This design was run with modified .lib files in place of the original ASAP7 PDK's. Gate delays, capacitances and power were changed (see the excerpt below), so these are not the results of the original ASAP7. The PDK's .lef, .gds and wire RC files are unchanged.

`src/rtl/pcie_ats_inval_sched.sv`:
```
// ATS invalidation scheduler: queues and coalesces invalidation requests, then
// sequences AFU flush, TX completion and TXREQ completion per entry. Optional macro: PCIE_ATS_INVAL_TIMEOUT_EN.
module pcie_ats_inval_sched #(
  parameter int DEPTH       = 8,
  parameter int TIMEOUT_CYC = 4096
) (
  input  logic                     clk,
  input  logic                     rst,
  input  logic                     req_valid,
  output logic                     req_ready,
  input  logic [4:0]               req_itag,
  input  logic [15:0]              req_src_id,
  input  logic [15:0]              req_dst_id,
  input  logic [14:0]              req_func,
  input  logic [2:0]               req_tc,
  output logic                     flush_req,
  output logic [14:0]              flush_func,
  input  logic                     flush_ack,
  output logic                     cpl_tx_valid,
  input  logic                     cpl_tx_ready,
  output logic                     cpl_txreq_valid,
  input  logic                     cpl_txreq_ready,
  output logic [15:0]              cpl_req_id,
  output logic [15:0]              cpl_dst_id,
  output logic [31:0]              cpl_itag_vec,
  output logic [2:0]               cpl_cc,
  output logic [14:0]              cpl_func,
  output logic [2:0]               cpl_tc,
  output logic [$clog2(DEPTH):0]   pending_cnt,
  output logic                     busy,
  output logic                     timeout_err
);
  localparam int AW = $clog2(DEPTH);
  localparam logic [AW:0] PTR_ONE = {{AW{1'b0}}, 1'b1};

  if (DEPTH < 2 || (DEPTH & (DEPTH - 1)) != 0 || TIMEOUT_CYC < 1) begin : g_cfg_check
    $error("pcie_ats_inval_sched: DEPTH must be a power of 2 >= 2 and TIMEOUT_CYC >= 1");
  end

  typedef enum logic [1:0] {IDLE, FLUSH, SEND_TX, SEND_TXREQ} state_t;
  state_t state;

  logic [15:0] src_q  [DEPTH];
  logic [15:0] dst_q  [DEPTH];
  logic [14:0] func_q [DEPTH];
  logic [2:0]  tc_q   [DEPTH];
  logic [31:0] vec_q  [DEPTH];

  logic [AW:0]   head_ptr, tail_ptr;
  logic [AW-1:0] head_idx, tail_idx;
  logic          empty, full, tail_locked, hit, accept, pop, flush_done;
  logic [31:0]   onehot, head_vec;

  assign head_idx    = head_ptr[AW-1:0];
  assign tail_idx    = tail_ptr[AW-1:0] - AW'(1);
  assign empty       = (head_ptr == tail_ptr);
  assign full        = (head_ptr[AW] != tail_ptr[AW]) && (head_ptr[AW-1:0] == tail_ptr[AW-1:0]);
  assign tail_locked = (tail_idx == head_idx) && (state != IDLE);
  assign onehot      = 32'd1 << req_itag;

  assign hit = !empty && !tail_locked &&
               (src_q[tail_idx] == req_src_id) && (dst_q[tail_idx] == req_dst_id) &&
               (func_q[tail_idx] == req_func) && (tc_q[tail_idx] == req_tc) &&
               !vec_q[tail_idx][req_itag];

  assign req_ready   = hit || !full;
  assign accept      = req_valid && req_ready;
  assign pop         = (state == SEND_TXREQ) && cpl_txreq_ready;
  assign pending_cnt = tail_ptr - head_ptr;
  assign busy        = (state != IDLE) || !empty;
  assign cpl_cc      = 3'd2;

  // A coalesce into the head on the same edge it is latched must reach the completion too.
  assign head_vec = vec_q[head_idx] | ((accept && hit && (tail_idx == head_idx)) ? onehot : '0);

  always_ff @(posedge clk or posedge rst) begin
    if (rst) begin
      head_ptr <= '0;
      tail_ptr <= '0;
    end else begin
      if (accept && !hit) tail_ptr <= tail_ptr + PTR_ONE;
      if (pop)            head_ptr <= head_ptr + PTR_ONE;
    end
  end

  always_ff @(posedge clk) begin
    if (accept) begin
      if (hit) begin
        vec_q[tail_idx][req_itag] <= 1'b1;
      end else begin
        src_q[tail_ptr[AW-1:0]]  <= req_src_id;
        dst_q[tail_ptr[AW-1:0]]  <= req_dst_id;
        func_q[tail_ptr[AW-1:0]] <= req_func;
        tc_q[tail_ptr[AW-1:0]]   <= req_tc;
        vec_q[tail_ptr[AW-1:0]]  <= onehot;
      end
    end
  end

`ifdef PCIE_ATS_INVAL_TIMEOUT_EN
  localparam int TW = $clog2(TIMEOUT_CYC) + 1;
  logic [TW-1:0] to_cnt;
  logic          timed_out;

  assign timed_out  = (state == FLUSH) && (to_cnt == TW'(TIMEOUT_CYC - 1));
  assign flush_done = flush_ack || timed_out;

  always_ff @(posedge clk or posedge rst) begin
    if (rst) begin
      to_cnt      <= '0;
      timeout_err <= 1'b0;
    end else begin
      if (state != FLUSH)  to_cnt <= '0;
      else if (!timed_out) to_cnt <= to_cnt + TW'(1);
      if (timed_out && !flush_ack) timeout_err <= 1'b1;
    end
  end
`else
  assign flush_done  = flush_ack;
  assign timeout_err = 1'b0;
`endif

  always_ff @(posedge clk or posedge rst) begin
    if (rst) begin
      state           <= IDLE;
      flush_req       <= 1'b0;
      flush_func      <= '0;
      cpl_tx_valid    <= 1'b0;
      cpl_txreq_valid <= 1'b0;
      cpl_req_id      <= '0;
      cpl_dst_id      <= '0;
      cpl_itag_vec    <= '0;
      cpl_func        <= '0;
      cpl_tc          <= '0;
    end else begin
      unique case (state)
        IDLE: if (!empty) begin
          state        <= FLUSH;
          flush_req    <= 1'b1;
          flush_func   <= func_q[head_idx];
          cpl_req_id   <= dst_q[head_idx];
          cpl_dst_id   <= src_q[head_idx];
          cpl_itag_vec <= head_vec;
          cpl_func     <= func_q[head_idx];
          cpl_tc       <= tc_q[head_idx];
        end
        FLUSH: if (flush_done) begin
          flush_req    <= 1'b0;
          cpl_tx_valid <= 1'b1;
          state        <= SEND_TX;
        end
        SEND_TX: if (cpl_tx_ready) begin
          cpl_tx_valid    <= 1'b0;
          cpl_txreq_valid <= 1'b1;
          state           <= SEND_TXREQ;
        end
        SEND_TXREQ: if (cpl_txreq_ready) begin
          cpl_txreq_valid <= 1'b0;
          state           <= IDLE;
        end
        default: state <= IDLE;
      endcase
    end
  end
endmodule
```
`config.mk`:
```
export PLATFORM = asap7
export DESIGN_NAME = pcie_ats_inval_sched
export DESIGN_NICKNAME = d
export VERILOG_FILES = /design/src/rtl/pcie_ats_inval_sched.sv
export SDC_FILE = /design/constraint.sdc
export NUM_CORES = 1
export LEC_CHECK = 0
export ABC_AREA = 1
export BUFFER_PORTS_ARGS = -buffer_cell BUFx3_ASAP7_75t_R
export CAP_MARGIN = 20
export CELL_PAD_IN_SITES_DETAIL_PLACEMENT = 1
export CELL_PAD_IN_SITES_GLOBAL_PLACEMENT = 1
export CORE_MARGIN = 2
export CORE_UTILIZATION = 36
export CORNER = TC
export CTS_BUF_LIST = BUFx2_ASAP7_75t_R BUFx4_ASAP7_75t_R BUFx8_ASAP7_75t_R
export DETAILED_ROUTE_END_ITERATION = 6
export PLACE_DENSITY = 0.67
export SLEW_MARGIN = 10
export SYNTH_ARGS = -nofsm -noshare
export SYNTH_HDL_FRONTEND = slang
export SYNTH_SLANG_ARGS = --single-unit
export TC_NLDM_LIB_FILES = /design/modified/asap7sc7p5t_AO_RVT_TT_nldm_211120.lib /design/modified/asap7sc7p5t_INVBUF_RVT_TT_nldm_220122.lib /design/modified/asap7sc7p5t_OA_RVT_TT_nldm_211120.lib /design/modified/asap7sc7p5t_SIMPLE_RVT_TT_nldm_211120.lib /design/modified/asap7sc7p5t_SEQ_RVT_TT_nldm_220123.lib
```
`constraint.sdc`:
```
# times in ps, capacitances in fF
create_clock -name clk -period 1040 [get_ports clk]
set_input_delay 104 -clock clk [delete_from_list [all_inputs] [get_ports clk]]
set_output_delay 104 -clock clk [all_outputs]
set_load 1 [all_outputs]
```
`asap7_excerpts/config.mk`:
```
# Excerpt of asap7/config.mk
# The design's config.mk overrides what is set with ?=.
export DONT_USE_CELLS          = *x1p*_ASAP7* *xp*_ASAP7*
export DONT_USE_CELLS          += SDF* ICG*
export PLACE_DENSITY ?= 0.60
export MIN_ROUTING_LAYER       ?= M2
export MIN_CLK_ROUTING_LAYER   ?= M4
export MAX_ROUTING_LAYER       ?= M7
```
`asap7_excerpts/tech.lef`:
```
# Excerpt of asap7/lef/asap7_tech_1x_201209.lef
LAYER M2
  TYPE ROUTING ;
  DIRECTION HORIZONTAL ;
  WIDTH 0.018 ;
  PITCH 0.045 0.036 ;
END M2
LAYER M3
  TYPE ROUTING ;
  DIRECTION VERTICAL ;
  PITCH 0.036 ;
  WIDTH 0.018 ;
END M3
LAYER M4
  TYPE ROUTING ;
  DIRECTION HORIZONTAL ;
  PITCH 0.048 ;
  WIDTH 0.024 ;
END M4
LAYER M5
  TYPE ROUTING ;
  DIRECTION VERTICAL ;
  PITCH 0.048 ;
  WIDTH 0.024 ;
END M5
LAYER M6
  TYPE ROUTING ;
  DIRECTION HORIZONTAL ;
  PITCH 0.064 ;
  WIDTH 0.032 ;
END M6
LAYER M7
  TYPE ROUTING ;
  DIRECTION VERTICAL ;
  PITCH 0.064 ;
  WIDTH 0.032 ;
  TYPE ROUTING ;
  DIRECTION VERTICAL ;
END M7
# Excerpt of asap7/lef/asap7sc7p5t_28_R_1x_220121a.lef
SITE asap7sc7p5t
  CLASS CORE ;
  SIZE 0.054 BY 0.270 ;
END asap7sc7p5t
```
`asap7_excerpts/setRC.tcl`:
```
# Excerpt of asap7/setRC.tcl
# kohm/um and fF/um, for estimates until the routed wires are extracted.
set_layer_rc -layer M2 -resistance 4.62311E-02 -capacitance 1.84542E-01
set_layer_rc -layer M3 -resistance 3.63251E-02 -capacitance 1.53955E-01
set_layer_rc -layer M4 -resistance 2.03083E-02 -capacitance 1.89434E-01
set_layer_rc -layer M5 -resistance 1.93005E-02 -capacitance 1.71593E-01
set_layer_rc -layer M6 -resistance 1.18619E-02 -capacitance 1.76146E-01
set_layer_rc -layer M7 -resistance 1.25311E-02 -capacitance 1.47030E-01
set_wire_rc -signal -resistance 3.23151E-02 -capacitance 1.73323E-01
set_wire_rc -clock -resistance 5.13971E-02 -capacitance 1.44549E-01
```
`asap7_excerpts/modified/cells.lib`:
```
/* modified .lib (not the original values) */
/* An excerpt, not the whole library; the values are the modified ones that the flow read. Cells:
   for some kinds of gate, the type with the most total area after synthesis (run 1). Some cells of
   the worst setup path after synthesis (run 1) are included. Delay tables are given for some arcs
   of that path, cut to the rows and columns near its slews and loads. Of an arc's conditions, only
   those that set its delay on the path are kept. Further tables are examples, with their first few
   index points only. All files have the units and conditions of the first. Other cells, attributes
   and tables are omitted. */
/* /design/modified/asap7sc7p5t_AO_RVT_TT_nldm_211120.lib (modified) */
library (asap7sc7p5t_AO_RVT_TT_nldm_211120) {
  delay_model : table_lookup;
  capacitive_load_unit (1,ff);
  leakage_power_unit : "1pW";
  time_unit : "1ps";
  voltage_unit : "1V";
  input_threshold_pct_fall : 50;
  input_threshold_pct_rise : 50;
  nom_voltage : 0.7;
  output_threshold_pct_fall : 50;
  output_threshold_pct_rise : 50;
  slew_lower_threshold_pct_fall : 10;
  slew_lower_threshold_pct_rise : 10;
  slew_upper_threshold_pct_fall : 90;
  slew_upper_threshold_pct_rise : 90;
  lu_table_template (delay_template_7x7_x1) {
    variable_1 : input_net_transition;
    variable_2 : total_output_net_capacitance;
  }
  power_lut_template (power_template_7x7_x1) {
    variable_1 : input_transition_time;
    variable_2 : total_output_net_capacitance;
  }
  cell (AO21x1_ASAP7_75t_R) {
    area : 0.08748;
    leakage_power () {
      value : 143.173;
    }
    pin (Y) {
      direction : output;
      function : "(A1 * A2) + (B)";
      internal_power () {
        related_pin : "B";
        when : "(!A1 * !A2)";
        rise_power (power_template_7x7_x1) {
          index_1 ("5, 10");
          index_2 ("0.72, 1.44");
          values ( \
            "0.0586218, 0.0609731", \
            "0.056209, 0.0584275" \
          );
        }
      }
    }
    pin (A1) {
      direction : input;
      capacitance : 0.745074;
    }
    pin (A2) {
      direction : input;
      capacitance : 0.763827;
    }
    pin (B) {
      direction : input;
      capacitance : 0.764788;
    }
  }
  cell (AOI22x1_ASAP7_75t_R) {
    area : 0.1458;
    pin (Y) {
      direction : output;
      function : "(!A1 * !B1) + (!A1 * !B2) + (!A2 * !B1) + (!A2 * !B2)";
      timing () {
        related_pin : "A1";
        timing_sense : negative_unate;
        timing_type : combinational;
        when : "(A2 * !B1 * B2)";
        cell_rise (delay_template_7x7_x1) {
          index_1 ("40, 80");
          index_2 ("0.72, 1.44, 2.88");
          values ( \
            "37.0323, 43.2168, 53.9752", \
            "48.6994, 56.8736, 71.5597" \
          );
        }
      }
    }
    pin (A1) {
      direction : input;
      capacitance : 1.43548;
    }
    pin (A2) {
      direction : input;
      capacitance : 1.61533;
    }
    pin (B1) {
      direction : input;
      capacitance : 1.30979;
    }
    pin (B2) {
      direction : input;
      capacitance : 1.50261;
    }
  }
}
/* /design/modified/asap7sc7p5t_INVBUF_RVT_TT_nldm_220122.lib (modified) */
library (asap7sc7p5t_INVBUF_RVT_TT_nldm_211120) {
  lu_table_template (delay_template_7x7_x1) {
    variable_1 : input_net_transition;
    variable_2 : total_output_net_capacitance;
  }
  cell (BUFx2_ASAP7_75t_R) {
    area : 0.0729;
    leakage_power () {
      value : 301.501;
    }
    pin (Y) {
      direction : output;
      function : "A";
    }
    pin (A) {
      direction : input;
      capacitance : 0.731962;
    }
  }
  cell (BUFx3_ASAP7_75t_R) {
    area : 0.08748;
    pin (Y) {
      direction : output;
      function : "A";
      timing () {
        related_pin : "A";
        timing_sense : positive_unate;
        timing_type : combinational;
        cell_fall (delay_template_7x7_x1) {
          index_1 ("40, 80, 160");
          index_2 ("2.88, 5.76, 11.52, 23.04");
          values ( \
            "53.4758, 60.2313, 71.9518, 93.9424", \
            "68.7883, 75.9379, 88.0593, 110.266", \
            "89.9045, 97.647, 110.237, 132.792" \
          );
        }
      }
    }
    pin (A) {
      direction : input;
      capacitance : 0.862538;
    }
  }
  cell (INVx1_ASAP7_75t_R) {
    area : 0.04374;
    leakage_power () {
      value : 78.273;
    }
    pin (Y) {
      direction : output;
      function : "!A";
      timing () {
        related_pin : "A";
        timing_sense : negative_unate;
        timing_type : combinational;
        cell_rise (delay_template_7x7_x1) {
          index_1 ("80, 160, 320");
          index_2 ("2.88, 5.76");
          values ( \
            "67.7962, 95.0593", \
            "92.8568, 130.849", \
            "126.453, 179.991" \
          );
        }
      }
    }
    pin (A) {
      direction : input;
      capacitance : 0.77491;
    }
  }
}
/* /design/modified/asap7sc7p5t_OA_RVT_TT_nldm_211120.lib (modified) */
library (asap7sc7p5t_OA_RVT_TT_nldm_211120) {
  lu_table_template (delay_template_7x7_x1) {
    variable_1 : input_net_transition;
    variable_2 : total_output_net_capacitance;
  }
  cell (OAI21x1_ASAP7_75t_R) {
    area : 0.11664;
    leakage_power () {
      value : 189.115;
    }
    pin (Y) {
      direction : output;
      function : "(!A1 * !A2) + (!B)";
      timing () {
        related_pin : "A1";
        timing_sense : negative_unate;
        timing_type : combinational;
        cell_rise (delay_template_7x7_x1) {
          index_1 ("5, 10");
          index_2 ("0.72, 1.44");
          values ( \
            "17.5637, 22.4084", \
            "20.1426, 25.0359" \
          );
        }
      }
    }
    pin (A1) {
      direction : input;
      capacitance : 1.13465;
    }
    pin (A2) {
      direction : input;
      capacitance : 0.971547;
    }
    pin (B) {
      direction : input;
      capacitance : 1.2757;
    }
  }
}
/* /design/modified/asap7sc7p5t_SIMPLE_RVT_TT_nldm_211120.lib (modified) */
library (asap7sc7p5t_SIMPLE_RVT_TT_nldm_211120) {
  lu_table_template (delay_template_7x7_x1) {
    variable_1 : input_net_transition;
    variable_2 : total_output_net_capacitance;
  }
  power_lut_template (power_template_7x7_x1) {
    variable_1 : input_transition_time;
    variable_2 : total_output_net_capacitance;
  }
  cell (AND2x2_ASAP7_75t_R) {
    area : 0.08748;
    pin (Y) {
      direction : output;
      function : "(A * B)";
      timing () {
        related_pin : "B";
        timing_sense : positive_unate;
        timing_type : combinational;
        cell_fall (delay_template_7x7_x1) {
          index_1 ("40, 80, 160");
          index_2 ("1.44, 2.88");
          values ( \
            "47.1739, 52.0679", \
            "61.0953, 66.3091", \
            "80.638, 86.4672" \
          );
        }
      }
    }
    pin (A) {
      direction : input;
      capacitance : 0.613824;
    }
    pin (B) {
      direction : input;
      capacitance : 0.668429;
    }
  }
  cell (AND3x1_ASAP7_75t_R) {
    area : 0.08748;
    leakage_power () {
      value : 137.034;
    }
    pin (Y) {
      direction : output;
      function : "(A * B * C)";
    }
    pin (A) {
      direction : input;
      capacitance : 0.748989;
    }
    pin (B) {
      direction : input;
      capacitance : 0.702329;
    }
    pin (C) {
      direction : input;
      capacitance : 0.701408;
    }
  }
  cell (FAx1_ASAP7_75t_R) {
    area : 0.20412;
    leakage_power () {
      value : 233.408;
    }
    pin (CON) {
      direction : output;
      function : "(!A * !B) + (!A * !CI) + (!B * !CI)";
      timing () {
        related_pin : "A";
        timing_sense : negative_unate;
        timing_type : combinational;
        cell_rise (delay_template_7x7_x1) {
          index_1 ("5, 10, 20");
          index_2 ("0.72, 1.44");
          values ( \
            "30.504, 39.4522", \
            "33.0449, 42.0785", \
            "37.5915, 46.6138" \
          );
        }
      }
    }
    pin (SN) {
      direction : output;
      function : "(A * B * !CI) + (A * !B * CI) + (!A * B * CI) + (!A * !B * !CI)";
    }
    pin (A) {
      direction : input;
      capacitance : 1.82696;
    }
    pin (B) {
      direction : input;
      capacitance : 1.99671;
    }
    pin (CI) {
      direction : input;
      capacitance : 1.49446;
    }
  }
  cell (NAND2x1_ASAP7_75t_R) {
    area : 0.08748;
    leakage_power () {
      value : 138.678;
    }
    pin (Y) {
      direction : output;
      function : "(!A) + (!B)";
      timing () {
        related_pin : "A";
        timing_sense : negative_unate;
        timing_type : combinational;
        cell_rise (delay_template_7x7_x1) {
          index_1 ("10, 20");
          index_2 ("0.72, 1.44");
          values ( \
            "23.3385, 29.2472", \
            "30.3989, 36.1962" \
          );
        }
      }
    }
    pin (A) {
      direction : input;
      capacitance : 1.109;
    }
    pin (B) {
      direction : input;
      capacitance : 1.10917;
    }
  }
  cell (NOR2x1_ASAP7_75t_R) {
    area : 0.08748;
    leakage_power () {
      value : 169.87;
    }
    pin (Y) {
      direction : output;
      function : "(!A * !B)";
      timing () {
        related_pin : "A";
        timing_sense : negative_unate;
        timing_type : combinational;
        cell_rise (delay_template_7x7_x1) {
          index_1 ("10, 20");
          index_2 ("0.72, 1.44");
          values ( \
            "17.1035, 21.5881", \
            "20.8895, 25.8797" \
          );
        }
      }
      internal_power () {
        related_pin : "B";
        rise_power (power_template_7x7_x1) {
          index_1 ("5, 10");
          index_2 ("0.72, 1.44");
          values ( \
            "0.139129, 0.141856", \
            "0.134718, 0.138914" \
          );
        }
      }
    }
    pin (A) {
      direction : input;
      capacitance : 1.17159;
    }
    pin (B) {
      direction : input;
      capacitance : 1.1901;
    }
  }
  cell (OR3x1_ASAP7_75t_R) {
    area : 0.08748;
    leakage_power () {
      value : 144.228;
    }
    pin (Y) {
      direction : output;
      function : "(A) + (B) + (C)";
      timing () {
        related_pin : "A";
        timing_sense : positive_unate;
        timing_type : combinational;
        cell_rise (delay_template_7x7_x1) {
          index_1 ("5, 10");
          index_2 ("0.72, 1.44");
          values ( \
            "24.6137, 30.2752", \
            "27.7137, 33.3646" \
          );
        }
      }
    }
    pin (A) {
      direction : input;
      capacitance : 0.567849;
    }
    pin (B) {
      direction : input;
      capacitance : 0.53094;
    }
    pin (C) {
      direction : input;
      capacitance : 0.531214;
    }
  }
  cell (TIEHIx1_ASAP7_75t_R) {
    area : 0.04374;
    leakage_power () {
      value : 1.99041;
    }
    pin (H) {
      direction : output;
      function : "1";
    }
  }
  cell (XNOR2x2_ASAP7_75t_R) {
    area : 0.16038;
    leakage_power () {
      value : 321.69;
    }
    pin (Y) {
      direction : output;
      function : "(A * B) + (!A * !B)";
      timing () {
        related_pin : "B";
        timing_sense : positive_unate;
        timing_type : combinational;
        when : "A";
        cell_rise (delay_template_7x7_x1) {
          index_1 ("20, 40");
          index_2 ("1.44, 2.88");
          values ( \
            "32.5993, 37.0998", \
            "39.6226, 44.1853" \
          );
        }
      }
    }
    pin (A) {
      direction : input;
      capacitance : 1.17691;
    }
    pin (B) {
      direction : input;
      capacitance : 1.13782;
    }
  }
}
/* /design/modified/asap7sc7p5t_SEQ_RVT_TT_nldm_220123.lib (modified) */
library (asap7sc7p5t_SEQ_RVT_TT_nldm_220123) {
  lu_table_template (delay_template_7x7) {
    variable_1 : input_net_transition;
    variable_2 : total_output_net_capacitance;
  }
  power_lut_template (passive_power_template_7x1) {
    variable_1 : input_transition_time;
  }
  cell (DFFASRHQNx1_ASAP7_75t_R) {
    area : 0.37908;
    pin (QN) {
      direction : output;
      function : "IQN";
      timing () {
        related_pin : "CLK";
        timing_sense : non_unate;
        timing_type : rising_edge;
        cell_fall (delay_template_7x7) {
          index_1 ("5, 10");
          index_2 ("5.76, 11.52");
          values ( \
            "124.194, 157.48", \
            "126.857, 160.151" \
          );
        }
      }
    }
    pin (CLK) {
      direction : input;
      capacitance : 0.444383;
    }
    pin (D) {
      direction : input;
      capacitance : 0.539212;
    }
    pin (RESETN) {
      direction : input;
      capacitance : 0.710198;
    }
    pin (SETN) {
      direction : input;
      capacitance : 1.03627;
    }
    ff (IQN,IQNN) {
      clear : "!SETN";
      clocked_on : "CLK";
      next_state : "!D";
      preset : "!RESETN";
    }
  }
  cell (DFFHQNx1_ASAP7_75t_R) {
    area : 0.2916;
    leakage_power () {
      value : 255.008;
    }
    pin (QN) {
      direction : output;
      function : "IQN";
    }
    pin (CLK) {
      direction : input;
      capacitance : 0.455747;
      internal_power () {
        when : "(!D * !QN)";
        fall_power (passive_power_template_7x1) {
          index_1 ("5, 10");
          values ( \
            "0.298395, 0.296611" \
          );
        }
      }
    }
    pin (D) {
      direction : input;
      capacitance : 0.536469;
    }
    ff (IQN,IQNN) {
      clocked_on : "CLK";
      next_state : "!D";
    }
  }
}
```
# results with the modified .lib
# [After elaboration in Yosys (flattened, before gate mapping)]
# Memory sizes are Yosys's and may differ from the RTL's. A register that Yosys moved wholly into a read port is not among the register bits.
# Cells that the tools add are included.
[classes] n_addsub=4 n_eq_ne=15 muxes=28 bitwise=2 order_cmp=2 shift=1 reduce_logical=32
[op_table] operator="32-bit 2-to-1 mux" count=4
[op_table] operator="16-bit == test" count=2
[op_table] operator="32-bit OR" count=1
[op_table] operator="32-bit OR reduction" count=1
[op_table] operator="1-bit by 5-bit << shifter with 32-bit output, first input constant" count=1
[op_table] operator="15-bit == test" count=1
[op_table] operator="1-bit logical AND" count=14
[op_table] operator="1-bit 2-to-1 mux" count=13
[op_table] operator="3-bit == test" count=3
[op_table] operator="3-bit AND reduction" count=3
[op_table] operator="4-bit by 1-bit adder with 4-bit output, second input constant" count=2
[op_table] operator="2-bit 2-to-1 mux" count=4
[op_table] operator="2-bit != test, second input constant" count=4
[op_table] operator="2-bit one-hot mux with 4 select lines" count=1
[op_table] operator="2-bit nonzero test" count=4
[op_table] operator="5-bit by 6-bit < comparator with 1-bit output, second input constant" count=1
[op_table] operator="1-bit one-hot mux with 2 select lines" count=3
[op_table] operator="1-bit binary-select mux with 5-bit select" count=1
[op_table] operator="1-bit demux with 5-bit select" count=1
[op_table] operator="5-bit by 1-bit greater-or-equal comparator with 1-bit output, second input constant" count=1
[op_table] operator="1-bit logical NOT" count=5
[op_table] operator="2-bit == test, second input constant" count=2
[op_table] operator="4-bit == test" count=1
[op_table] operator="4-bit AND reduction" count=1
[op_table] operator="other kinds (9)" count=10
[totals] reg_bits=45 wordCells=96 mem_count=5 input_bits=61 ram_bits=656 out_inout_bits=110
[mem_list] name="vec_q" words=8 width=32 read_ports=2 rd_ports_with_merged_regs=0 write_ports=1 line_no="47" text="logic [31:0] vec_q [DEPTH];"
[mem_list] name="dst_q" words=8 width=16 read_ports=2 rd_ports_with_merged_regs=1 write_ports=1 line_no="44" text="logic [15:0] dst_q [DEPTH];"
[mem_list] name="src_q" words=8 width=16 read_ports=2 rd_ports_with_merged_regs=1 write_ports=1 line_no="43" text="logic [15:0] src_q [DEPTH];"
[mem_list] name="func_q" words=8 width=15 read_ports=2 rd_ports_with_merged_regs=1 write_ports=1 line_no="45" text="logic [14:0] func_q [DEPTH];"
[mem_list] name="tc_q" words=8 width=3 read_ports=2 rd_ports_with_merged_regs=1 write_ports=1 line_no="46" text="logic [2:0] tc_q [DEPTH];"

# [Logic depth before layout (Yosys ltp)]
# Gate-level depths: netlist (run 1).
[logic_depth] word_depth=16 ltp_mapped=24 ltp_nobuf=20

# [Worst setup path after synthesis (run 1)]
# No wires, ideal clock.
[synth_path] kind="reg2reg" startpoint="reg tail_ptr[1]" endpoint="mem vec_q[3][9]" synth_period_minus_slack_ps=1199.5 n_path_buf=2 setup_slack_ps=-159.5 setup_ps=28.7 arrival_ps=1170.8 required_ps=1011.3 path_stages_with_launch=21 path_cell_list="DFFASRHQNx1 INVx1 NOR2x1 BUFx2 AOI22x1 AOI21x1 NOR2x1 XNOR2x2 NOR2x1 NAND2x1 NOR2x1 AND2x2 NAND2x1 NOR2x1 NOR3x2 NOR2x1 NOR2x2 NOR3x1 BUFx3 AND2x2 NOR2x1"
[synth_between] elab_chain_len=16 elab_cells_between_ends=39 cone_classes="add/sub: 1; eq/ne: 7; mux: 11; reduce/logical: 15; memory: 5"
[synth_lines] item="start, declared" line_no="49" text="logic [AW:0] head_ptr, tail_ptr;"
[synth_lines] item="start signal, assigned" line_no="81" text="if (accept && !hit) tail_ptr <= tail_ptr + PTR_ONE;"
[synth_lines] item="branches (longest 16 deep; another with memory read 8 x 32 bit)"
[synth_lines] item="end, declared" line_no="47"
# Parallel ways; which one is timed is not known. The select of a mux whose other input is x is not followed.

# [Worst setup path in the final report (run 1)]
[layout_path] startpoint="reg tail_ptr[0]" endpoint="mem vec_q[1][22]"
# The elaborated chain is that of the path after synthesis.

# [Cells and area after synthesis (run 1), for the excerpt's cell types]
[synth_cell_usage] lib_cell="DFFHQNx1" count=656 total_area_um2=191.290
[synth_cell_usage] lib_cell="NOR2x1" count=1002 total_area_um2=87.655
[synth_cell_usage] lib_cell="AO21x1" count=763 total_area_um2=66.747
[synth_cell_usage] lib_cell="DFFASRHQNx1" count=95 total_area_um2=36.013
[synth_cell_usage] lib_cell="OAI21x1" count=300 total_area_um2=34.992
[synth_cell_usage] lib_cell="BUFx2" count=371 total_area_um2=27.046
[synth_cell_usage] lib_cell="AND3x1" count=285 total_area_um2=24.932
[synth_cell_usage] lib_cell="INVx1" count=521 total_area_um2=22.789
[synth_cell_usage] lib_cell="NAND2x1" count=216 total_area_um2=18.896
[synth_cell_usage] lib_cell="AOI22x1" count=115 total_area_um2=16.767
[synth_cell_usage] lib_cell="AND2x2" count=167 total_area_um2=14.609
[synth_cell_usage] lib_cell="OR3x1" count=89 total_area_um2=7.786
[synth_cell_usage] lib_cell="BUFx3" count=85 total_area_um2=7.436
[synth_cell_usage] lib_cell="XNOR2x2" count=35 total_area_um2=5.613
[synth_cell_usage] lib_cell="FAx1" count=2 total_area_um2=0.408
[synth_cell_usage] lib_cell="TIEHIx1" count=1 total_area_um2=0.044
[synth_cell_usage] lib_cell="other types (29)" count=868 total_area_um2=105.253
[synth_cell_usage] lib_cell="all cells" count=5571 total_area_um2=668.274

# [Worst setup path after synthesis (run 1), arc by arc]
# No wires, ideal clock.
[synth_path_start] kind="reg2reg" launch_clock_arrival_ps=0.0
[synth_arcs] lib_cell="DFFASRHQNx1" pins="CLK -> QN" edges="rise -> fall" in_slew_ps=0.0 fanout=5 load_cap_fF=6.84 arc_delay_ps=127.8
[synth_arcs] lib_cell="INVx1" pins="A -> Y" edges="fall -> rise" in_slew_ps=97.1 fanout=4 load_cap_fF=3.36 arc_delay_ps=78.1
[synth_arcs] lib_cell="NOR2x1" pins="B -> Y" edges="rise -> fall" in_slew_ps=91.6 fanout=7 load_cap_fF=7.56 arc_delay_ps=90.1
[synth_arcs] lib_cell="BUFx2" pins="A -> Y" edges="fall -> fall" in_slew_ps=106.0 fanout=10 load_cap_fF=9.85 arc_delay_ps=103.9
[synth_arcs] lib_cell="AOI22x1" pins="A1 -> Y" edges="fall -> rise" in_slew_ps=68.7 fanout=1 load_cap_fF=1.29 arc_delay_ps=51.4
[synth_arcs] lib_cell="AOI21x1" pins="A2 -> Y" edges="rise -> fall" in_slew_ps=58.8 fanout=1 load_cap_fF=1.19 arc_delay_ps=30.2
[synth_arcs] lib_cell="NOR2x1" pins="B -> Y" edges="fall -> rise" in_slew_ps=46.6 fanout=1 load_cap_fF=1.14 arc_delay_ps=29.9
[synth_arcs] lib_cell="XNOR2x2" pins="B -> Y" edges="rise -> rise" in_slew_ps=36.8 fanout=1 load_cap_fF=1.13 arc_delay_ps=37.5
[synth_arcs] lib_cell="NOR2x1" pins="A -> Y" edges="rise -> fall" in_slew_ps=14.6 fanout=1 load_cap_fF=1.11 arc_delay_ps=20.7
[synth_arcs] lib_cell="NAND2x1" pins="B -> Y" edges="fall -> rise" in_slew_ps=29.7 fanout=1 load_cap_fF=1.19 arc_delay_ps=35.0
[synth_arcs] lib_cell="NOR2x1" pins="B -> Y" edges="rise -> fall" in_slew_ps=42.6 fanout=2 load_cap_fF=1.67 arc_delay_ps=32.6
[synth_arcs] lib_cell="AND2x2" pins="A -> Y" edges="fall -> fall" in_slew_ps=37.6 fanout=1 load_cap_fF=1.07 arc_delay_ps=46.6
[synth_arcs] lib_cell="NAND2x1" pins="A -> Y" edges="fall -> rise" in_slew_ps=15.1 fanout=1 load_cap_fF=1.19 arc_delay_ps=30.8
[synth_arcs] lib_cell="NOR2x1" pins="B -> Y" edges="rise -> fall" in_slew_ps=39.3 fanout=2 load_cap_fF=3.86 arc_delay_ps=45.6
[synth_arcs] lib_cell="NOR3x2" pins="A -> Y" edges="fall -> rise" in_slew_ps=54.6 fanout=5 load_cap_fF=6.15 arc_delay_ps=49.5
[synth_arcs] lib_cell="NOR2x1" pins="B -> Y" edges="rise -> fall" in_slew_ps=68.1 fanout=1 load_cap_fF=2.39 arc_delay_ps=45.9
[synth_arcs] lib_cell="NOR2x2" pins="B -> Y" edges="fall -> rise" in_slew_ps=53.2 fanout=5 load_cap_fF=10.84 arc_delay_ps=65.4
[synth_arcs] lib_cell="NOR3x1" pins="C -> Y" edges="rise -> fall" in_slew_ps=90.3 fanout=4 load_cap_fF=6.02 arc_delay_ps=90.6
[synth_arcs] lib_cell="BUFx3" pins="A -> Y" edges="fall -> fall" in_slew_ps=101.1 fanout=10 load_cap_fF=9.79 arc_delay_ps=90.2
[synth_arcs] lib_cell="AND2x2" pins="B -> Y" edges="fall -> fall" in_slew_ps=50.6 fanout=1 load_cap_fF=1.17 arc_delay_ps=49.9
[synth_arcs] lib_cell="NOR2x1" pins="A -> Y" edges="fall -> rise" in_slew_ps=18.7 fanout=1 load_cap_fF=0.54 arc_delay_ps=19.2
[synth_path_end] arrival_ps=1170.8 required_ps=1011.3 setup_slack_ps=-159.5

# results with the modified .lib
==> flow_summary.toml, run 1 <==
[status]
status = "finished, violations left"
violations = "negative setup slack"

[setup_path]
path_max_fanout = 12
r2r-end = "vec_q[1][22]"
slowest_delay_ps = 116
rr_worst_depth = 25
worst_setup_path_start_kind = "flop"
crit_arrival_ps = 1529
required_ps = 1218
critPathSlowestCell = "DFFASRHQNx1"
rrSetupSlack_ps = -311
path_buf_inv = 8
cpLargestDelayFamily = "simple AND/OR/NAND/NOR gates"
timing.rr.start = "tail_ptr[0]"
worstSetupPathType = "flop to flop"
crit_path_end_kind = "flop"

[place]
place_hpwl_um = 14480
gp_congestion = 0.5754
port_buffers = 166

[pwr]
p_leak_nw = 1167
vdd_drop_max_mv = 3.606
powerDensity_nw_per_um2 = 8192
p_total_mw = 6.698

[layout]
fillers = 11820
antennaDiodeCount = 0
layout.cells.most_common_list = "878 x BUFx3, 852 x NOR2x1, 763 x AO21x1"
fin_nets = 6586
synthToLayoutAreaGrowth_pct = 22.35
final_common_cell = "BUFx3"
drive_gt1_share_pct = 31.72

[logic_synthesis]
async_flop_share_pct = 12.65
synth-seq-area-share_pct = 34.01
ys.flop_type = "DFFHQNx1"
synth_cells = 5571
synth_cell_types = 45
synth_top_area_cell = "DFFHQNx1"
yosysWarnings = 1
syn_area_um2 = 668.3
yosys.area.top_type_share_pct = 28.62
synth_area_leaders = "DFFHQNx1 29%, NOR2x1 13%, AO21x1 10%"
syn_area_per_cell_um2 = 0.1200
ys_ff_latch = 751

[floorplan]
core.rowCount = 158
pin_count = 171
fp.dieW_um = 47.09
die_area_um2 = 2217
die_h_um = 47.09
start_util_pct = 36.44
core_area_um2 = 1834

[grt]
grt.total_usage_pct = 11.94
overflow = 0
grt_pass1_wl_um = 32400
grt_max_degree = 115
grt_pass1_vias = 51040

[timing]
skew_ps = 22.10
rsz0062_at_grt = "yes"
timing.fmax_ghz = 0.7400
min_period_ps = 1351
holdWs_ps = 18.27
hold_viol = 0
finalWorstSetupSlack_ps = -311.3
relSlewSlack_pct = 6.798
worstMarginPinSlew_ps = 298.2
finalSetupViolCount = 694
finalCritPeriodShare_pct = 129.9
slew_violations = 0

[cts]
cts_buffers = 80
tritoncts = "built"
htree_levels = 3
clkSinkCount = 751
worstSkewPairLatency_ps = 212
root_buffer = "BUFx8"
cts_buffer_depth = 3
path_clk_slew_ps = 31

[routing]
dr_total_vias = 56900
drtIter0Drc = 758
first_pass_iters = 4
drcViolationCount = 0
post_drt_via_cell_ratio = 8.149
wl_per_cell_um = 3.324
antenna_left = 0
drt_wl_total_um = 23210

[min_path]
hold_start = "cpl_txreq_ready"
holdPathStages = 4
hold-path-endpoint = "head_ptr[0]"
min_path_type = "input pin to flop"

[run]
drv_cap = 0
-- cell usage after synthesis, types with 13 or more instances --
| cell | n |
|---|---|
| NOR2x1 | 1002 |
| AO21x1 | 763 |
| DFFHQNx1 | 656 |
| INVx1 | 521 |
| AOI21x1 | 387 |
| BUFx2 | 371 |
| OAI21x1 | 300 |
| AND3x1 | 285 |
| NAND2x1 | 216 |
| OA21x2 | 191 |
| AND2x2 | 167 |
| AOI22x1 | 115 |
| DFFASRHQNx1 | 95 |
| OR3x1 | 89 |
| BUFx3 | 85 |
| AO22x1 | 52 |
| AO32x1 | 50 |
| OAI22x1 | 42 |
| XNOR2x2 | 35 |
| AOI221x1 | 30 |
| BUFx4f | 22 |
| OA211x2 | 20 |
| BUFx6f | 13 |
| XOR2x2 | 13 |
-- report_power, final --
part / leakage, nW / total (mW) / internal [mW] / switching (mW)
clock network: 50.6 / 0.505 / 0.164 / 0.340
logic: 931 / 4.98 / 1.58 / 3.41
registers: 185 / 1.21 / 0.864 / 0.345
total: 1170 / 6.70 / 2.61 / 4.09
-- worst register-to-register path, delay by kind of cell (launching register included) --
| family | cells | stage delay [ps] |
|---|---|---|
| DFF | 1 | 116 |
| xor gates and xnor gates | 1 | 65 |
| and+or+nand+nor | 12 | 545 |
| AOI/OAI and AO/OA | 4 | 120 |
| buffers and inverters | 8 | 473 |
-- sequential cells by signal, summed over array words and instances (netlist names) --
signal	flops
cpl_dst_id	16
cpl_func	15
cpl_itag_vec	32
cpl_req_id	16
cpl_tc	3
cpl_tx_valid	1
cpl_txreq_valid	1
dst_q	128
flush_req	1
func_q	120
head_ptr	4
src_q	128
state	2
tail_ptr	4
tc_q	24
vec_q	256
-- repair_timing --
action                                  in CTS  in global routing
endpoints found under the setup margin     694                694
setup buffers                               34                 35
endpoints found under the hold margin      429                  0
gates cloned                                25                 21
pin swaps                                   31                 65
hold buffers                                97                  0
-- how the worst max path moves through the flow --
stage / from / endpoint / slack, ps / cells after the start
2_1_floorplan: tail_ptr[1] / vec_q[6][0] / -120 / 20
3_3_place_gp: tail_ptr[0] / dst_q[1][15] / -290 / 21
3_5_place_dp: tail_ptr[0] / func_q[1][1] / -298 / 21
4_1_cts: tail_ptr[0] / req_ready / -306 / 17
5_1_grt: tail_ptr[0] / vec_q[1][21] / -348 / 25
6_report: tail_ptr[0] / vec_q[1][22] / -311 / 25
-- final cells by class --
cell class	instances	area (µm²)	share of cell area [%]
timing repair buffer	1265	138.8	16.97
clock buffer	112	16.64	2.035
clock inverter	33	2.304	0.2817
timing repair inverter	2	0.1458	0.01783
sequential	751	227.3	27.80
tap	396	11.55	1.412
multi-input combinational	3796	392.3	47.98
inverter	528	24.33	2.976
tie	99	4.330	0.5296
-- routing by layer --
layer	routed length [µm]	GRT usage, %
M7	0	0
M6	0	0
M5	470	1.902
M4	2450	2.521
M3	11600	25.49
M2	8688	27.71
-- stage by stage --
stage | area [µm²] | setup WS [ps] | util [%] | TNS (ps) | cells
after CTS | 804.2 | -306.1 | 43.86 | -178428 | 6926
after detailed placement | 765.5 | -297.6 | 41.74 | -173733 | 6625
final | 817.6 | -311.3 | 44.59 | -175922 | 6982
after global placement | 765.5 | -290.0 | 41.74 | -169360 | 6625
after global routing | 817.6 | -348.4 | 44.59 | -199373 | 6982
after floorplan | 697.3 | -120.5 | - | -56976 | 5668
-- logic make-up (layout without fill, tap and decap cells) --
| logic type | Yosys count | in the layout | share of synthesized area [%] |
|---|---|---|---|
| AND/OR/NAND/NOR | 1781 | 1781 | 23.56 |
| AO/OA/AOI/OAI | 1965 | 1965 | 31.83 |
| flip-flops | 751 | 751 | 34.01 |
| adder cells (fa/ha/maj) | 2 | 2 | 0.06109 |
| buffers and inverters | 1022 | 1940 | 9.371 |
| XOR/XNOR | 48 | 48 | 1.152 |
| other | 2 | 99 | 0.01309 |
Power figures use the tool's default switching activity.
==> inputs of run 2 (changes only) <==
Settings changed: GPL_TIMING_DRIVEN set to 0, REMOVE_ABC_BUFFERS set to 1.
# results with the modified .lib
==> run 2 against run 1 <==
Effect of this change:
- the flow still finishes with violations (negative setup slack)
- setup slack got worse by 460 ps
- final cell count is 4.0% lower
- count of clock-buffer cells in the layout down 8
- global-route usage down 0.36 points
- first-iteration DRC count grew 22%
- utilization decreased by 1.1 points
- power down 2.4%
- sequential cell count unchanged
- critical path depth rose by 15
- clock power shrank 3%
- sequential power rose by 7%
- register-to-register slack lost 460 ps
- critical path type unchanged
- critical endpoint is now tc_q[3][0]
==> flow_summary.toml, run 2 (same netlist as run 1, synthesis figures left out) <==
[place]
pre_cts_ws_ps = -1734
place_hpwl_um = 15260
place_area_um2 = 721.0
gp_congestion = 0.5452
port_buffers = 166

[timing]
slew_violations = 0
finalSetupViolCount = 746
rsz0062_at_grt = "yes"
holdWs_ps = 27.24
finalCritPeriodShare_pct = 173.8
worstMarginPinSlew_ps = 250.8
relSlewSlack_pct = 21.64
finalWorstSetupSlack_ps = -767.8
hold_viol = 0
skew_ps = 20.57
timing.fmax_ghz = 0.5531
setup_tns_ps = -432692
min_period_ps = 1808

[layout]
final_common_cell = "NOR2x1"
layout.cells.most_common_list = "991 x NOR2x1, 762 x AO21x1, 656 x DFFHQNx1"
fillers = 11470
regMostFlops = "vec_q"
antennaDiodeCount = 0
synthToLayoutAreaGrowth_pct = 19.25
drive_gt1_share_pct = 25.78
multiInputGateArea_um2 = 383.5
design_area_um2 = 796.9
fin_nets = 6309
seq_area_um2 = 227.3
largest_reg_flops = 256

[grt]
grt_pass1_wl_um = 31570
grt_pass1_vias = 49160
overflow = 0
grt.total_usage_pct = 11.58
grt_max_degree = 53

[min_path]
holdPathStages = 4
hold-path-endpoint = "head_ptr[0]"
hold_start = "cpl_txreq_ready"
min_path_type = "input pin to flop"

[setup_path]
critPathSlowestCell = "DFFASRHQNx1"
worstSetupPathType = "flop to flop"
path_buf_inv = 24
cpLargestDelayFamily = "buffers and inverters"
r2r-end = "tc_q[3][0]"
rr_worst_depth = 40
crit_path_end_kind = "flop"
worst_setup_path_start_kind = "flop"
timing.rr.start = "tail_ptr[0]"
required_ps = 1220
slowest_delay_ps = 108
rrSetupSlack_ps = -768
crit_arrival_ps = 1988
path_max_fanout = 7
crit_top_cell = "BUFx12f"

[pwr]
power.share.sequential_pct = 19.7
p_leak_nw = 1144
powerDensity_nw_per_um2 = 8206
swShare_pct = 61.00
comb_power_share_pct = 72.8
intPower_mw = 2.549
clkPwrFrac_pct = 7.5
vdd_drop_max_mv = 2.793
p_switching_mw = 3.990

[cts]
clkSinkCount = 751
path_clk_slew_ps = 29
root_buffer = "BUFx8"
worstSkewPairLatency_ps = 210
cts_buffers = 77
cts_buffer_depth = 3
tritoncts = "built"
htree_levels = 3

[run]
drv_cap = 0

[routing]
drcViolationCount = 0
m4WireLength_um = 2348
post_drt_via_cell_ratio = 8.240
route.m3.wl_um = 11030
first_pass_iters = 4
antenna_left = 0
drt_wl_total_um = 22350
wl_m2_um = 8375
wl_per_cell_um = 3.336
dr_total_vias = 55210
drtIter0Drc = 927

[floorplan]
die_area_um2 = 2217
pin_count = 171
die_h_um = 47.09
core_area_um2 = 1834
start_util_pct = 36.44
fp.dieW_um = 47.09
core.rowCount = 158

[status]
status = "finished, violations left"
violations = "negative setup slack"
==> run 2: cell types whose count changed in the layout (fill, tap and decap cells not counted), moves of 37 or more <==
| cell | change |
|---|---|
| NOR2x1 | +139 |
| BUFx3 | -425 |
| BUFx4f | +37 |
| NAND2x2 | -45 |
| BUFx12f | +88 |
| NAND2x1 | +45 |
| NOR2x2 | -138 |
==> run 2: metrics by stage <==
step / power, mW / std cells / utilization (%)
CTS: 6.432 / 6646 / 42.95
detailed placement: 5.575 / 6208 / 39.32
finish: 6.540 / 6700 / 43.46
global route: 6.789 / 6700 / 43.46
floorplan: 4.571 / 5174 / -
global placement: 4.885 / 5736 / 35.96
==> run 2: worst register-to-register path, delay by kind of cell (launching register included) <==
family	cells	stage delay [ps]
flops	1	108
simple gates	12	508
compound gates	3	113
xor+xnor	1	67
buf+inv	24	988
==> run 2: how the worst max path moves through the flow <==
stage / cells after the start / slack [ps] / from / end
4_1_cts: 40 / -728 / tail_ptr[0] / func_q[3][7]
6_report: 40 / -768 / tail_ptr[0] / tc_q[3][0]
3_5_place_dp: 43 / -1734 / tail_ptr[0] / func_q[3][7]
3_3_place_gp: 7 / -11183 / head_ptr[0] / cpl_req_id[13]
2_1_floorplan: 18 / -5942 / tail_ptr[0] / dst_q[3][10]
5_1_grt: 40 / -795 / tail_ptr[0] / src_q[3][1]
==> run 2: cell type report <==
cell class                      count  area share [%]
Multi-Input combinational cell   3803           48.12
Sequential cell                   751           28.52
Timing Repair Buffer              984           16.04
Inverter                          528           3.094
Clock buffer                      104           1.963
Tap cell                          396           1.449
Tie cell                           99          0.5434
Clock inverter                     33          0.2287
Timing Repair inverter              2         0.03293
==> run 2: timing repair <==
action                     CTS  global route
pin swaps                   80            34
hold endpoints to repair   454             0
setup buffers              151            51
setup endpoints to repair  749           747
hold buffers               124             0
gates resized for setup    410            89
gates cloned                26             4
==> run 2: power by group through the flow <==
stage                     registers, mW  clock network (mW)  logic [mW]
after detailed placement           1.31                   0        4.27
after global placement             1.37                   0        3.51
after floorplan                    1.34                   0        3.23
after global routing               1.32               0.522        4.95
final                              1.29               0.488        4.76
after CTS                          1.28               0.490        4.66
==> run 2: routing by layer <==
| layer | global-route usage (%) | share of wire (%) | vias to the layer above |
|---|---|---|---|
| M1 | - | - | 19770 |
| M2 | 26.78 | 37 | 31600 |
| M3 | 24.35 | 49 | 3464 |
| M4 | 2.692 | 11 | 378 |
| M5 | 2.151 | 2.6 | 4 |
| M6 | 0.005487 | 0.0045 | 2 |
| M7 | 0.06720 | 0 | - |
